### config.mk
export PLATFORM = asap7
export DESIGN_NAME = rf_write_arbiter_flat
export DESIGN_NICKNAME = d
export VERILOG_FILES = /design/src/rtl/rf_write_arbiter_pkg.sv /design/src/rtl/rf_write_arbiter_if.sv /design/src/rtl/rf_write_arbiter_rr_arb2.sv /design/src/rtl/rf_write_arbiter.sv /design/src/flat_wrapper.sv
export SDC_FILE = /design/constraint.sdc
export NUM_CORES = 1
export LEC_CHECK = 0
export ABC_CLOCK_PERIOD_IN_PS = 175
export BUFFER_PORTS_ARGS = -buffer_cell BUFx2_ASAP7_75t_R
export CORE_ASPECT_RATIO = 0.6
export CORE_MARGIN = 1
export CORE_UTILIZATION = 46
export CORNER = BC
export DETAILED_ROUTE_END_ITERATION = 16
export GPL_ROUTABILITY_DRIVEN = 0
export MAX_ROUTING_LAYER = M5
export PLACE_DENSITY_LB_ADDON = 0.3
export SLEW_MARGIN = 20
export SYNTH_ARGS = -nofsm -noshare
export SYNTH_HDL_FRONTEND = slang
export SYNTH_SLANG_ARGS = --single-unit
### constraint.sdc
# times in ps, capacitances in fF
create_clock -name i_clk -period 175 [get_ports i_clk]
set_input_delay 26.25 -clock i_clk [delete_from_list [all_inputs] [get_ports i_clk]]
set_output_delay 26.25 -clock i_clk [all_outputs]
set_load 1 [all_outputs]
### src/rtl/rf_write_arbiter_pkg.sv
// Shared constants and types for the register-file write-port controller.
// Pure definitions: no latency, no flow control.
package rf_write_arbiter_pkg;

  localparam int WORD_SIZE  = 32;
  localparam int REG_ADDR_W = 5;
  localparam int REG_COUNT  = 32;

  typedef enum logic {
    ST_INIT = 1'b0,
    ST_RUN  = 1'b1
  } state_t;

  typedef logic [REG_ADDR_W-1:0] reg_num_t;

endpackage

### src/rtl/rf_write_arbiter_if.sv
// Writeback request ports and register-file write port, bundled together.
// The slave side is the arbiter; the master side is the writeback stage / register file.
interface rf_write_arbiter_if import rf_write_arbiter_pkg::*; #(
  parameter int WORD_SIZE = 32
);

  logic                 i_req0;
  reg_num_t             i_num0;
  logic [WORD_SIZE-1:0] i_data0;
  logic                 o_gnt0;

  logic                 i_req1;
  reg_num_t             i_num1;
  logic [WORD_SIZE-1:0] i_data1;
  logic                 o_gnt1;

  logic                 o_Wen;
  reg_num_t             o_Wnum;
  logic [WORD_SIZE-1:0] o_Wd;
  logic                 o_busy;

  modport slave (
    input  i_req0, i_num0, i_data0,
    input  i_req1, i_num1, i_data1,
    output o_gnt0, o_gnt1,
    output o_Wen, o_Wnum, o_Wd, o_busy
  );

  modport master (
    output i_req0, i_num0, i_data0,
    output i_req1, i_num1, i_data1,
    input  o_gnt0, o_gnt1,
    input  o_Wen, o_Wnum, o_Wd, o_busy
  );

endinterface

### src/rtl/rf_write_arbiter_rr_arb2.sv
// Two-requester round-robin arbiter; grant is combinational (zero latency).
// No grant while advance is low; the pointer flips to the other port on every grant.
module rr_arb2 (
  input  logic       i_clk,
  input  logic       i_rst,
  input  logic [1:0] req,
  input  logic       advance,
  output logic [1:0] gnt
);

  logic ptr;  // 1 = port 1 preferred on contention

  always_comb begin
    gnt = 2'b00;
    if (advance) begin
      if (req == 2'b11) gnt = ptr ? 2'b10 : 2'b01;
      else              gnt = req;
    end
  end

  always_ff @(posedge i_clk or posedge i_rst) begin
    if (i_rst)     ptr <= 1'b0;
    else if (|gnt) ptr <= gnt[0];
  end

endmodule

### src/rtl/rf_write_arbiter.sv
// Shares the register-file write port between two writeback ports and zero-fills x1..x31 after reset.
// Grant in cycle N, write visible in N+1; requests hold while busy or while losing arbitration.
module rf_write_arbiter import rf_write_arbiter_pkg::*; #(
  parameter int WORD_SIZE      = 32,
  parameter bit CLEAR_ON_RESET = 1'b1
) (
  input  logic               i_clk,
  input  logic               i_rst,
  rf_write_arbiter_if.slave  bus
);

  typedef struct packed {
    reg_num_t             num;
    logic [WORD_SIZE-1:0] data;
  } wr_t;

  localparam state_t RST_STATE = CLEAR_ON_RESET ? ST_INIT : ST_RUN;

  state_t               state, state_nxt;
  reg_num_t             clr_cnt, clr_cnt_nxt;
  logic                 wen_q, wen_nxt;
  reg_num_t             wnum_q, wnum_nxt;
  logic [WORD_SIZE-1:0] wd_q, wd_nxt;
  logic                 busy_q, busy_nxt;
  logic [1:0]           req, gnt;
  logic                 run;
  wr_t                  sel;

  assign run = (state == ST_RUN);
  assign req = {bus.i_req1, bus.i_req0};

  rr_arb2 u_arb (
    .i_clk   (i_clk),
    .i_rst   (i_rst),
    .req     (req),
    .advance (run),
    .gnt     (gnt)
  );

  assign bus.o_gnt0 = gnt[0];
  assign bus.o_gnt1 = gnt[1];

  always_comb begin
    sel.num  = bus.i_num0;
    sel.data = bus.i_data0;
    if (gnt[1]) begin
      sel.num  = bus.i_num1;
      sel.data = bus.i_data1;
    end
  end

  always_comb begin
    state_nxt   = state;
    clr_cnt_nxt = clr_cnt;
    wen_nxt     = 1'b0;
    wnum_nxt    = wnum_q;
    wd_nxt      = wd_q;
    busy_nxt    = 1'b0;
    case (state)
      ST_INIT: begin
        wen_nxt     = 1'b1;
        wnum_nxt    = clr_cnt;
        wd_nxt      = '0;
        clr_cnt_nxt = clr_cnt + 1'b1;
        // busy drops on the same edge that issues the x31 clear write
        if (clr_cnt == reg_num_t'(REG_COUNT - 1)) state_nxt = ST_RUN;
        else                                      busy_nxt  = 1'b1;
      end
      ST_RUN: begin
        if (|gnt) begin
          wen_nxt  = (sel.num != '0);
          wnum_nxt = sel.num;
          wd_nxt   = sel.data;
        end
      end
      default: state_nxt = RST_STATE;
    endcase
  end

  always_ff @(posedge i_clk or posedge i_rst) begin
    if (i_rst) begin
      state   <= RST_STATE;
      clr_cnt <= reg_num_t'(1);
      wen_q   <= 1'b0;
      wnum_q  <= '0;
      wd_q    <= '0;
      busy_q  <= CLEAR_ON_RESET;
    end else begin
      state   <= state_nxt;
      clr_cnt <= clr_cnt_nxt;
      wen_q   <= wen_nxt;
      wnum_q  <= wnum_nxt;
      wd_q    <= wd_nxt;
      busy_q  <= busy_nxt;
    end
  end

  assign bus.o_Wen  = wen_q;
  assign bus.o_Wnum = wnum_q;
  assign bus.o_Wd   = wd_q;
  assign bus.o_busy = busy_q;

endmodule
### src/flat_wrapper.sv
// flat-port wrapper written by rule: the top's interface ports become plain ports
module rf_write_arbiter_flat import rf_write_arbiter_pkg::*;
#(
  parameter int WORD_SIZE      = 32,
  parameter bit CLEAR_ON_RESET = 1'b1
)
  (i_clk, i_rst, bus_i_req0, bus_i_num0, bus_i_data0, bus_i_req1, bus_i_num1, bus_i_data1, bus_o_gnt0, bus_o_gnt1, bus_o_Wen, bus_o_Wnum, bus_o_Wd, bus_o_busy);
  rf_write_arbiter_if #(.WORD_SIZE(WORD_SIZE)) bus_i ();
  input  logic i_clk;
  input  logic i_rst;
  input wire logic [$bits(bus_i.i_req0)-1:0] bus_i_req0;
  input wire logic [$bits(bus_i.i_num0)-1:0] bus_i_num0;
  input wire logic [$bits(bus_i.i_data0)-1:0] bus_i_data0;
  input wire logic [$bits(bus_i.i_req1)-1:0] bus_i_req1;
  input wire logic [$bits(bus_i.i_num1)-1:0] bus_i_num1;
  input wire logic [$bits(bus_i.i_data1)-1:0] bus_i_data1;
  output wire logic [$bits(bus_i.o_gnt0)-1:0] bus_o_gnt0;
  output wire logic [$bits(bus_i.o_gnt1)-1:0] bus_o_gnt1;
  output wire logic [$bits(bus_i.o_Wen)-1:0] bus_o_Wen;
  output wire logic [$bits(bus_i.o_Wnum)-1:0] bus_o_Wnum;
  output wire logic [$bits(bus_i.o_Wd)-1:0] bus_o_Wd;
  output wire logic [$bits(bus_i.o_busy)-1:0] bus_o_busy;
  assign bus_i.i_req0 = bus_i_req0;
  assign bus_i.i_num0 = bus_i_num0;
  assign bus_i.i_data0 = bus_i_data0;
  assign bus_i.i_req1 = bus_i_req1;
  assign bus_i.i_num1 = bus_i_num1;
  assign bus_i.i_data1 = bus_i_data1;
  assign bus_o_gnt0 = bus_i.o_gnt0;
  assign bus_o_gnt1 = bus_i.o_gnt1;
  assign bus_o_Wen = bus_i.o_Wen;
  assign bus_o_Wnum = bus_i.o_Wnum;
  assign bus_o_Wd = bus_i.o_Wd;
  assign bus_o_busy = bus_i.o_busy;
  rf_write_arbiter #(.WORD_SIZE(WORD_SIZE), .CLEAR_ON_RESET(CLEAR_ON_RESET)) u_core (.i_clk(i_clk), .i_rst(i_rst), .bus(bus_i));
endmodule
# Word level (Yosys, flattened, before mapping)

Index checks and enable logic that the tools add are counted.

Add/sub/neg operators: 1
Equality and inequality tests: 3
Mux-type cells: 14
Bitwise operators: 1
Reductions and logical operators: 2

Operator list:

| kind                  | number |
|---|---|
| $pmux W32 S2          | 1 |
| $mux W37              | 1 |
| $mux W32              | 1 |
| $pmux W5 S2           | 1 |
| $mux W2               | 3 |
| $add A5 B1 Y5 const B | 1 |
| $eq A5 B5 Y1 const B  | 1 |
| $mux W1               | 5 |
| $mux W5               | 1 |
| $reduce_bool A5 Y1    | 1 |
| $eq A2 B2 Y1 const B  | 1 |
| $ne A2 B2 Y1 const B  | 1 |
| $pmux W1 S2           | 1 |
| $reduce_or A2 Y1      | 1 |
| $not A1 Y1            | 1 |

Flip-flop bits (word level): 46
Input port bits: 78
Output and inout port bits: 41
Logic and storage cells: 28

# Longest topological paths before layout

Gate-level depths: netlist (run 1).

Depth after elaboration: 7
Mapped depth: 8
Depth with buffers taken out: 5

# By module

Synthesis (run 1) repeated with hierarchy kept, for this count alone.

Cell total of the unflattened synthesis: 290
Area, all modules: 38.214 µm²

Modules (own cells, without submodules):

| module           | times used | cells an instance | area an instance (µm²) | seq. area each (µm²) |
|---|---|---|---|---|
| rf_write_arbiter | 1          | 280               | 37.135                 | 17.059 |
| rr_arb2          | 1          | 10                | 1.079                  | 0.379 |

# Least setup slack after synthesis (run 1)

Ideal clock, no wire load.

Kind: reg-to-reg
Start: register u_core.u_arb.ptr
End: register u_core.wd_q[0] (netlist: u_core.bus.o_Wd[0])
Library setup time: 15.4 ps
Arrival: 155.6 ps
Required time: 159.6 ps
Path slack: 4.1 ps
Stages on the path, launching flop included: 8
Path buffers: 2
Clock period less this slack: 170.9 ps
Path through: DFFASRHQNx1 -> AND2x2 -> OR3x1 -> BUFx6f -> INVx6 -> BUFx6f -> NAND2x1 -> AOI22x1

Cells in the longest elaborated chain, start to end: 6
Elaborated cells on any way between the ends: 8
Those cells by class: 1 x eq/ne; 6 x mux; 1 x reduce/logical

RTL lines:

| element                  | line                           | text |
|---|---|---|
| start: declaration       | rf_write_arbiter_rr_arb2.sv:11 | `logic ptr;` |
| start signal: assignment | rf_write_arbiter_rr_arb2.sv:23 | `else if (\|gnt) ptr <= gnt[0];` |
| $mux W2 * (2 in a row)   | rf_write_arbiter_rr_arb2.sv:16 | `if (req == 2'b11) gnt = ptr ? 2'b10 : 2'b01;` |
| $mux W2 *                | rf_write_arbiter_rr_arb2.sv:15 | `if (advance) begin` |
| $mux W37                 | rf_write_arbiter.sv:46         | `if (gnt[1]) begin` |
| $mux W32                 | rf_write_arbiter.sv:70         | `if (\|gnt) begin` |
| $pmux W32 S2             | rf_write_arbiter.sv:59         | `case (state)` |
| end signal: assignment   | rf_write_arbiter.sv:93         | `wd_q <= wd_nxt;` |
| end: declaration         | rf_write_arbiter.sv:23         | `logic [WORD_SIZE-1:0] wd_q, wd_nxt;` |

Every way passes the cells marked *; elsewhere a longest branch is shown, timed or not. The select of a mux whose other input is x is not followed.
A chain may end at the register's enable or synchronous reset.

# Worst setup path in the final report (run 1)

Start: register u_core.state (netlist: u_core.run)
End: output bus_o_gnt0

Cells in the longest elaborated chain, start to end: 1

RTL lines:

| element                  | line                           | text |
|---|---|---|
| start: declaration       | rf_write_arbiter.sv:19         | `state_t state, state_nxt;` |
| start signal: assignment | rf_write_arbiter.sv:89         | `state <= state_nxt;` |
| $mux W2                  | rf_write_arbiter_rr_arb2.sv:15 |  |
| end: declaration         | flat_wrapper.sv:17             | `output wire logic [$bits(bus_i.o_gnt0)-1:0] bus_o_gnt0;` |

No other way between the ends.

==> flow_summary.ini, run 1 <==
[yosys]
synth_ff_type = DFFASRHQNx1
syn_area_sq_um = 39.25
ys_types = 30
synthTopCellsByArea = DFFASRHQNx1 (44%), AOI22x1 (12%), AO21x1 (8.5%)
yosysWarnings = 1
syn_area_per_cell_sq_um = 0.1363
synth_comb_area_leader = compound AO/OA/AOI/OAI gates
yosys-top-cells-count = INVx1 (74), DFFASRHQNx1 (46), AO21x1 (38)
synth-xor-area-share_pct = 1.634
synth_compound_gate_area_share_pct = 26.56
async_reset_ff_share_pct = 100.0
synth.largest_area_cell = DFFASRHQNx1
yosysTopAreaCellShare_pct = 44.43
synthAdderAreaFrac_pct = 0
yosys.area_share.simple_pct = 12.48
yosysMostFrequentCell = INVx1
synth_cells = 288
synth_seq_area_share_pct = 44.43
synth-seq-cells = 46

[place]
hpwlAfterDp_um = 738.1
dp.cells = 503
io_buffers = 118

[setup_path]
cp-start-kind = flip-flop
crit_chain = BUFx6f > INVx6 > OA211x2 > BUFx6f > BUFx6f
slowest_delay_ps = 47
cp-startpoint = u_core.run
end_kind = primary output
worstSetupPathType = reg2out
reg2reg_setup_slack_ps = -8
cpMostUsedCell = BUFx6f
cp_data_arrival_time_ps = 164
required_ps = 149
reg2reg_depth = 8
critPathSlowestCell = DFFASRHQNx1
path_max_fanout = 2
reg2reg_to = u_core.bus.o_Wd[17]
crit-reg2reg-launch = u_core.run

[route]
routed_via_density = 6.067
wl_m2_um = 392
route.m4.wl_um = 114
wl_m3_um = 410
drtAntennaViolNets = 0
first_pass_iters = 3
drt_wl_total_um = 974
drt-wirelength-per-cell_um = 1.761
drc_errors = 0
vias = 3355
drt_iter0_drc = 65

[die]
placementRows = 26
die_w_um = 13.93
die_y_um = 9.155
core_sq_um = 83.40
start_util_pct = 47.06
die-area_sq_um = 127.5
num_io_pins = 119

[grt]
gr-usage-all-layers_pct = 11.89
grt_pass1_vias = 3215
top_usage_layer = M2
overflow = 0
grt_use_m3_pct = 15.71
grt_max_degree = 19
grtUsagem4_pct = 3.148
gr-usage-m2_pct = 22.77
grt_pass1_wl_mm = 1.523

[sta]
rsz0062_at_grt = yes
relSlewSlack_pct = 77.19
slew_viol_final = 0
period_share_pct = 108.5
setup_violations = 19
hold_viol_final = 0
period_needed_ps = 189.9
clock_skew_ps = 2.864
worst_pin_slew_ps = 73.00
max_freq_mhz = 5265
setup_slack_ps = -14.94

[power_and_ir_drop]
leakage_nw = 27.48
power_mw = 1.005
peakVddDrop_mv = 5.124
power_density_nw_per_um2 = 17910

[hold_path]
hp-class = in2reg
hold_end = u_core.bus.o_Wnum[1]
hold-path-cell-count = 3
worstHoldStart = bus_i_num0[1]

[clock_tree]
clock-root-buffer = BUFx4
clock_latency_ps = 42
htree_levels = 2
cts_tree = done
clockBufferDepth = 2
numCtsBuffers = 5
clkSlewWorstSetupHoldPaths_ps = 20
clock_sinks = 46

[run_status]
violations = setup timing
status = finished, violations left

[final_layout]
antennaDiodeCount = 0
fin_util_pct = 67.31
drive_above_1_share_pct = 41.72
nets = 579
area_delta_synth_final_pct = 43.02
fin_cells = 553

[job]
cap_violations = 0
-- metrics by stage --
stage          hold slack (ps)  setup slack (ps)  cell area (sq um)  TNS, ps
6_report                0.3912            -14.94              56.13   -133.4
5_1_grt                 0.5102            -19.56              56.13   -224.9
4_1_cts                 0.2983            -15.48              55.19   -80.27
3_5_place_dp             38.44             6.036              51.28        0
3_3_place_gp             38.12             6.186              51.28        0
2_1_floorplan            29.93             4.057              41.22        0
-- where the power goes --
part           total (mW)  leakage, nW  internal [mW]  switching, mW
Sequential          0.413         5.39          0.375         0.0379
Clock               0.224        0.582         0.0977          0.126
Combinational       0.368         21.5          0.194          0.175
Total                1.01         27.5          0.666          0.339
-- metal layers --
layer / up-vias / part of all wire (%)
M7: - / 0
M6: 0 / 0
M5: 0 / 5.9
M4: 62 / 12
M3: 252 / 42
M2: 1746 / 40
M1: 1295 / -
-- cell usage in the layout, fill, tap and decap left out, drive strengths merged --
cell type,n
NAND2,35
BUF,186
AND2,4
XOR2,2
AND3,1
AO221,1
OA31,1
INV,78
OR4,2
OAI21,2
XNOR2,2
TIEHI,46
AO31,1
AO21,38
OAI22,4
AOI22,32
OA211,1
OA21,2
OR2,1
AOI211,4
OR3,6
DFFASRHQN,46
NOR2,2
AND4,4
-- area by class of cell --
| class | count | area [sq um] |
|---|---|---|
| fill | 465 | 27.26 |
| sequential | 46 | 17.44 |
| multi-input combinational | 145 | 16.13 |
| timing repair buffer | 180 | 14.73 |
| inverter | 77 | 3.558 |
| tie | 46 | 2.012 |
| tap | 52 | 1.516 |
| clock buffer | 6 | 0.6853 |
| clock inverter | 1 | 0.07290 |
-- logic make-up (layout without fill, tap and decap cells) --
logic type / count (synthesis) / in the layout
AND/OR/NAND/NOR: 55 / 55
buffers and inverters: 96 / 264
flip-flops: 46 / 46
other: 1 / 46
AO/OA/AOI/OAI: 86 / 86
XOR/XNOR: 4 / 4
-- how the worst max path moves through the flow --
stage	to	cells past startpoint	slack, ps
4_1_cts	bus_o_gnt0	5	-15
2_1_floorplan	u_core.bus.o_Wd[0]	7	4
6_report	bus_o_gnt0	5	-15
5_1_grt	bus_o_gnt0	5	-20
3_3_place_gp	u_core.bus.o_Wd[6]	6	6
3_5_place_dp	u_core.bus.o_Wd[23]	6	6
-- timing repair --
item | 4_1_cts | 5_1_grt
pin swaps | 3 | 7
endpoints found under the setup margin | 2 | 35
hold buffers | 33 | 0
hold endpoints to repair | 38 | 0
resized for setup | 7 | 13
gates cloned | 0 | 2
setup buffers | 5 | 4
-- state kept, by name (all words and copies together) (netlist names) --
signal	flops
u_core.bus.o_Wen	1
u_core.bus.o_Wd	32
u_core.bus.o_busy	1
u_core.clr_cnt	5
u_core.run	1
u_core.u_arb.ptr	1
u_core.bus.o_Wnum	5
-- critical path: cells and delay by family (launching register included) --
kind	cells	cell delay, ps
AOI/OAI and AO/OA	1	27
DFF	1	47
buffers and inverters	4	46
Power figures use the tool's default switching activity.
==> run 2: changes to the inputs <==
--- a/config.mk
+++ b/config.mk
@@ -6,12 +6,12 @@
 export NUM_CORES = 1
 export LEC_CHECK = 0
 export ABC_CLOCK_PERIOD_IN_PS = 175
-export BUFFER_PORTS_ARGS = -buffer_cell BUFx2_ASAP7_75t_R
 export CORE_ASPECT_RATIO = 0.6
 export CORE_MARGIN = 1
-export CORE_UTILIZATION = 46
+export CORE_UTILIZATION = 50
 export CORNER = BC
 export DETAILED_ROUTE_END_ITERATION = 16
+export DONT_BUFFER_PORTS = 1
 export GPL_ROUTABILITY_DRIVEN = 0
 export MAX_ROUTING_LAYER = M5
 export PLACE_DENSITY_LB_ADDON = 0.3
==> flow_summary.ini, run 2 (synthesis gave the netlist of run 1 again) <==
[power_and_ir_drop]
power_density_nw_per_um2 = 18020
peakVddDrop_mv = 4.473
leakage_nw = 24.78
power_mw = 0.9370

[grt]
overflow = 0
gr-usage-all-layers_pct = 12.76
grt_use_m3_pct = 18.18
grt_pass1_vias = 3131
grt_max_degree = 28
grtUsagem4_pct = 3.824
grt_pass1_wl_mm = 1.491
gr-usage-m2_pct = 22.04
top_usage_layer = M2

[die]
core_sq_um = 76.91
die-area_sq_um = 119.1
die_w_um = 13.44
start_util_pct = 51.03
num_io_pins = 119
placementRows = 25
die_y_um = 8.863

[route]
first_pass_iters = 4
drt_iter0_drc = 62
drt-wirelength-per-cell_um = 1.901
wl_m3_um = 433
routed_via_density = 6.445
wl_m2_um = 343
drc_errors = 0
vias = 3242
drtAntennaViolNets = 0
drt_wl_total_um = 956
route.m4.wl_um = 113

[final_layout]
register_area_sq_um = 17.44
fillers = 401
nets = 530
fin_cells = 503
mostFrequentLayoutCells = BUFx2 (109), INVx1 (74), DFFASRHQNx1 (46), TIEHIx1 (46), AO21x1 (38)
antennaDiodeCount = 0
final_common_cell = BUFx2
fin_util_pct = 67.60
largest_reg_flops = 32
multi_input_area_sq_um = 16.05
area_delta_synth_final_pct = 32.47
drive_above_1_share_pct = 35.10

[sta]
hold_viol_final = 0
clock_skew_ps = 2.697
max_freq_mhz = 5354
period_share_pct = 106.7
relSlewSlack_pct = 86.16
worst_pin_slew_ps = 44.28
setup_violations = 24
slew_viol_final = 0
setup_slack_ps = -11.77
period_needed_ps = 186.8
rsz0062_at_grt = yes

[setup_path]
crit-reg2reg-launch = u_core.u_arb.ptr
reg2reg_setup_slack_ps = -9
worstSetupPathType = reg2out
cp-start-kind = flip-flop
cp_data_arrival_time_ps = 161
required_ps = 149
path_max_fanout = 7
cp-startpoint = u_core.u_arb.ptr
end_kind = primary output

[clock_tree]
cts_tree = done
clock_sinks = 46
numCtsBuffers = 5
clockBufferDepth = 2
clkSlewWorstSetupHoldPaths_ps = 20
clock-root-buffer = BUFx4
htree_levels = 2
clock_latency_ps = 43

[place]
io_buffers = 0
hpwlAfterDp_um = 641.7
dp.cells = 382

[run_status]
status = finished, violations left
violations = setup timing

[hold_path]
hp-class = in2async

[job]
cap_violations = 0
## run 2: layout make-up
| type | instances | share of cell area, % |
|---|---|---|
| inverter | 77 | 6.842 |
| clock buffer | 6 | 1.122 |
| timing repair buffer | 131 | 20.64 |
| tie | 46 | 3.870 |
| tap | 50 | 2.804 |
| multi-input combinational | 145 | 30.87 |
| clock inverter | 2 | 0.3085 |
| sequential | 46 | 33.54 |
## run 2: report_power, final
part / switching [mW] / leakage [nW] / total [mW] / internal [mW]
logic: 0.158 / 18.8 / 0.306 / 0.147
registers: 0.0390 / 5.39 / 0.414 / 0.375
clock network: 0.134 / 0.538 / 0.217 / 0.0829
## run 2: worst paths after layout
check,endpoint,cells after the start
hold / removal,u_core.bus.o_Wd[15],3
max in group asynchronous,u_core.bus.o_busy,3
hold reg to reg,u_core.bus.o_Wd[31],1
setup reg to reg,u_core.bus.o_Wd[12],7
min in group i_clk,u_core.bus.o_Wd[6],4
setup / recovery,bus_o_gnt1,4
## run 2: through the flow
step,setup TNS [ps],hold slack [ps],setup slack (ps),instance area [sq um]
2_1_floorplan,0,29.93,4.057,41.22
3_3_place_gp,0,30.61,11.13,42.47
3_5_place_dp,0,31.36,8.734,42.47
4_1_cts,-172.7,-3.311,-13.01,51.12
5_1_grt,-327.8,0.6082,-16.47,51.99
6_report,-184.6,0.6505,-11.77,51.99
## run 2: critical path: stages, from the launching register on
cell	delay (ps)
DFFASRHQNx1	44
AND2x2	19
OR3x2	29
INVx6	8
BUFx12f	14
## run 2: routing by layer
| layer | vias to the layer above | part of all wire (%) |
|---|---|---|
| M1 | 1198 | - |
| M2 | 1688 | 36 |
| M3 | 281 | 45 |
| M4 | 75 | 12 |
| M5 | 0 | 6.9 |
| M6 | 0 | 0 |
| M7 | - | 0 |
## run 2: repair_timing
item / in CTS / in global routing
resized for setup: 4 / 8
gates cloned: 0 / 1
setup buffers: 4 / 0
hold endpoints to repair: 84 / 7
pin swaps: 3 / 1
endpoints found under the setup margin: 2 / 36
hold buffers: 101 / 7
==> run 3: changes to the inputs <==
--- a/config.mk
+++ b/config.mk
@@ -5,7 +5,7 @@
 export SDC_FILE = /design/constraint.sdc
 export NUM_CORES = 1
 export LEC_CHECK = 0
-export ABC_CLOCK_PERIOD_IN_PS = 175
+export ABC_CLOCK_PERIOD_IN_PS = 170
 export CORE_ASPECT_RATIO = 0.6
 export CORE_MARGIN = 1
 export CORE_UTILIZATION = 50
==> constraint.sdc (replaced) <==
# times in ps, capacitances in fF
create_clock -name i_clk -period 170 [get_ports i_clk]
set_input_delay 25.5 -clock i_clk [delete_from_list [all_inputs] [get_ports i_clk]]
set_output_delay 25.5 -clock i_clk [all_outputs]
set_load 1 [all_outputs]
==> flow_summary.ini, run 3 (synthesis gave the netlist of run 1 again) <==
[run_status]
status = finished, violations left
violations = setup timing

[final_layout]
final_area_sq_um = 53.71
drive_above_1_share_pct = 37.39
final_common_cell = BUFx2
antennaDiodeCount = 0
mostFrequentLayoutCells = BUFx2 (111), INVx1 (74), DFFASRHQNx1 (46), TIEHIx1 (46), AO21x1 (37)
largest_reg_flops = 32
fin_cells = 518
area_delta_synth_final_pct = 36.85
fillers = 387
nets = 545

[place]
place_area_sq_um = 42.85
hpwlAfterDp_um = 674.5
pre_cts_ws_ps = 1.723
dp.cells = 385
io_buffers = 0

[sta]
setup_violations = 40
clock_skew_ps = 2.610
period_needed_ps = 186.4
max_freq_mhz = 5364
hold_viol_final = 0
slew_viol_final = 0
worst_pin_slew_ps = 59.16
setup_slack_ps = -16.41
rsz0062_at_grt = yes
period_share_pct = 109.7
whs_ps = 0.9070
relSlewSlack_pct = 81.51

[power_and_ir_drop]
switching_share_pct = 35.30
power.internal_mw = 0.6295
power_density_nw_per_um2 = 18110
clock_power_share_pct = 22.7
combPwrFrac_pct = 33.5
power_mw = 0.9729
pwr-share-seq_pct = 43.7
leakage_nw = 26.74
p_sw_mw = 0.3434
peakVddDrop_mv = 6.527

[grt]
overflow = 0
grt_pass1_vias = 3185
grt_max_degree = 27
grt_pass1_wl_mm = 1.543
gr-usage-all-layers_pct = 13.26

[die]
die_w_um = 13.44
start_util_pct = 51.03
die_y_um = 8.863
core_sq_um = 76.91
placementRows = 25
die-area_sq_um = 119.1
num_io_pins = 119

[setup_path]
worstSetupPathType = reg2out
required_ps = 145
cp_data_arrival_time_ps = 161
end_kind = primary output
path_max_fanout = 7
cp-start-kind = flip-flop

[route]
route.m4.wl_um = 138
drtAntennaViolNets = 0
vias = 3305
wl_m3_um = 442
drt-wirelength-per-cell_um = 1.956
drt_iter0_drc = 68
drc_errors = 0
routed_via_density = 6.380
first_pass_iters = 4
drt_wl_total_mm = 1.013
wl_m2_um = 375

[hold_path]
hp-class = in2reg

[clock_tree]
clockBufferDepth = 2
clock-root-buffer = BUFx4
htree_levels = 2
clock_latency_ps = 42
cts_tree = done
clock_sinks = 46
numCtsBuffers = 5
clkSlewWorstSetupHoldPaths_ps = 21

[job]
cap_violations = 0
[run 3: final timing paths]
path	startpoint	end	slack (ps)	cells after the start
max	u_core.u_arb.ptr	bus_o_gnt1	-16	4
min	bus_i_num0[0]	u_core.bus.o_Wnum[0]	0.9	3
max reg2reg	u_core.run	u_core.bus.o_Wen	-14	8
min reg2reg	u_core.bus.o_Wd[12]	u_core.bus.o_Wd[12]	38	1
max in group asynchronous	i_rst	u_core.bus.o_Wd[6]	114	4
min in group asynchronous	i_rst	u_core.clr_cnt[0]	5	3
[run 3: final cells by class]
type	count	area, sq um	area share (%)
Sequential cell	46	17.44	32.46
Multi-Input combinational cell	145	16.17	30.10
Timing Repair Buffer	146	12.33	22.96
Inverter	77	3.558	6.623
Tie cell	46	2.012	3.746
Tap cell	50	1.458	2.714
Clock buffer	6	0.5832	1.086
Clock inverter	2	0.1604	0.2986
[run 3: metal layers]
| metal | track usage [%] | share of wire [%] | vias up |
|---|---|---|---|
| M1 | - | - | 1228 |
| M2 | 23.47 | 37 | 1735 |
| M3 | 18.61 | 44 | 281 |
| M4 | 4.562 | 14 | 61 |
| M5 | 3.527 | 5.6 | 0 |
| M6 | - | 0 | 0 |
| M7 | - | 0 | - |
[run 3: through the flow]
| step | util (%) | setup TNS [ps] |
|---|---|---|
| after floorplan | - | 0 |
| after global placement | 55.72 | 0 |
| after detailed placement | 55.72 | 0 |
| after CTS | 67.58 | -204.9 |
| after global routing | 69.84 | -410.5 |
| final | 69.84 | -274.4 |
[run 3: timing repair]
action,CTS,global route
endpoints found under the setup margin,26,39
resized for setup,10,13
hold endpoints to repair,46,9
hold buffers,101,9
pin swaps,3,6
gates cloned,4,1
setup buffers,5,5
[run 3: power groups by stage]
stage	clock, mW	combinational (mW)	sequential, mW
after floorplan	0	0.221	0.432
after global placement	0	0.243	0.433
after detailed placement	0	0.246	0.435
after CTS	0.225	0.314	0.425
after global routing	0.235	0.342	0.427
final	0.221	0.326	0.425
[run 3: critical path, stage by stage (launching register included)]
cell         delay, ps
DFFASRHQNx1         44
AND2x2              18
OR3x2               30
INVx6                8
BUFx6f              15
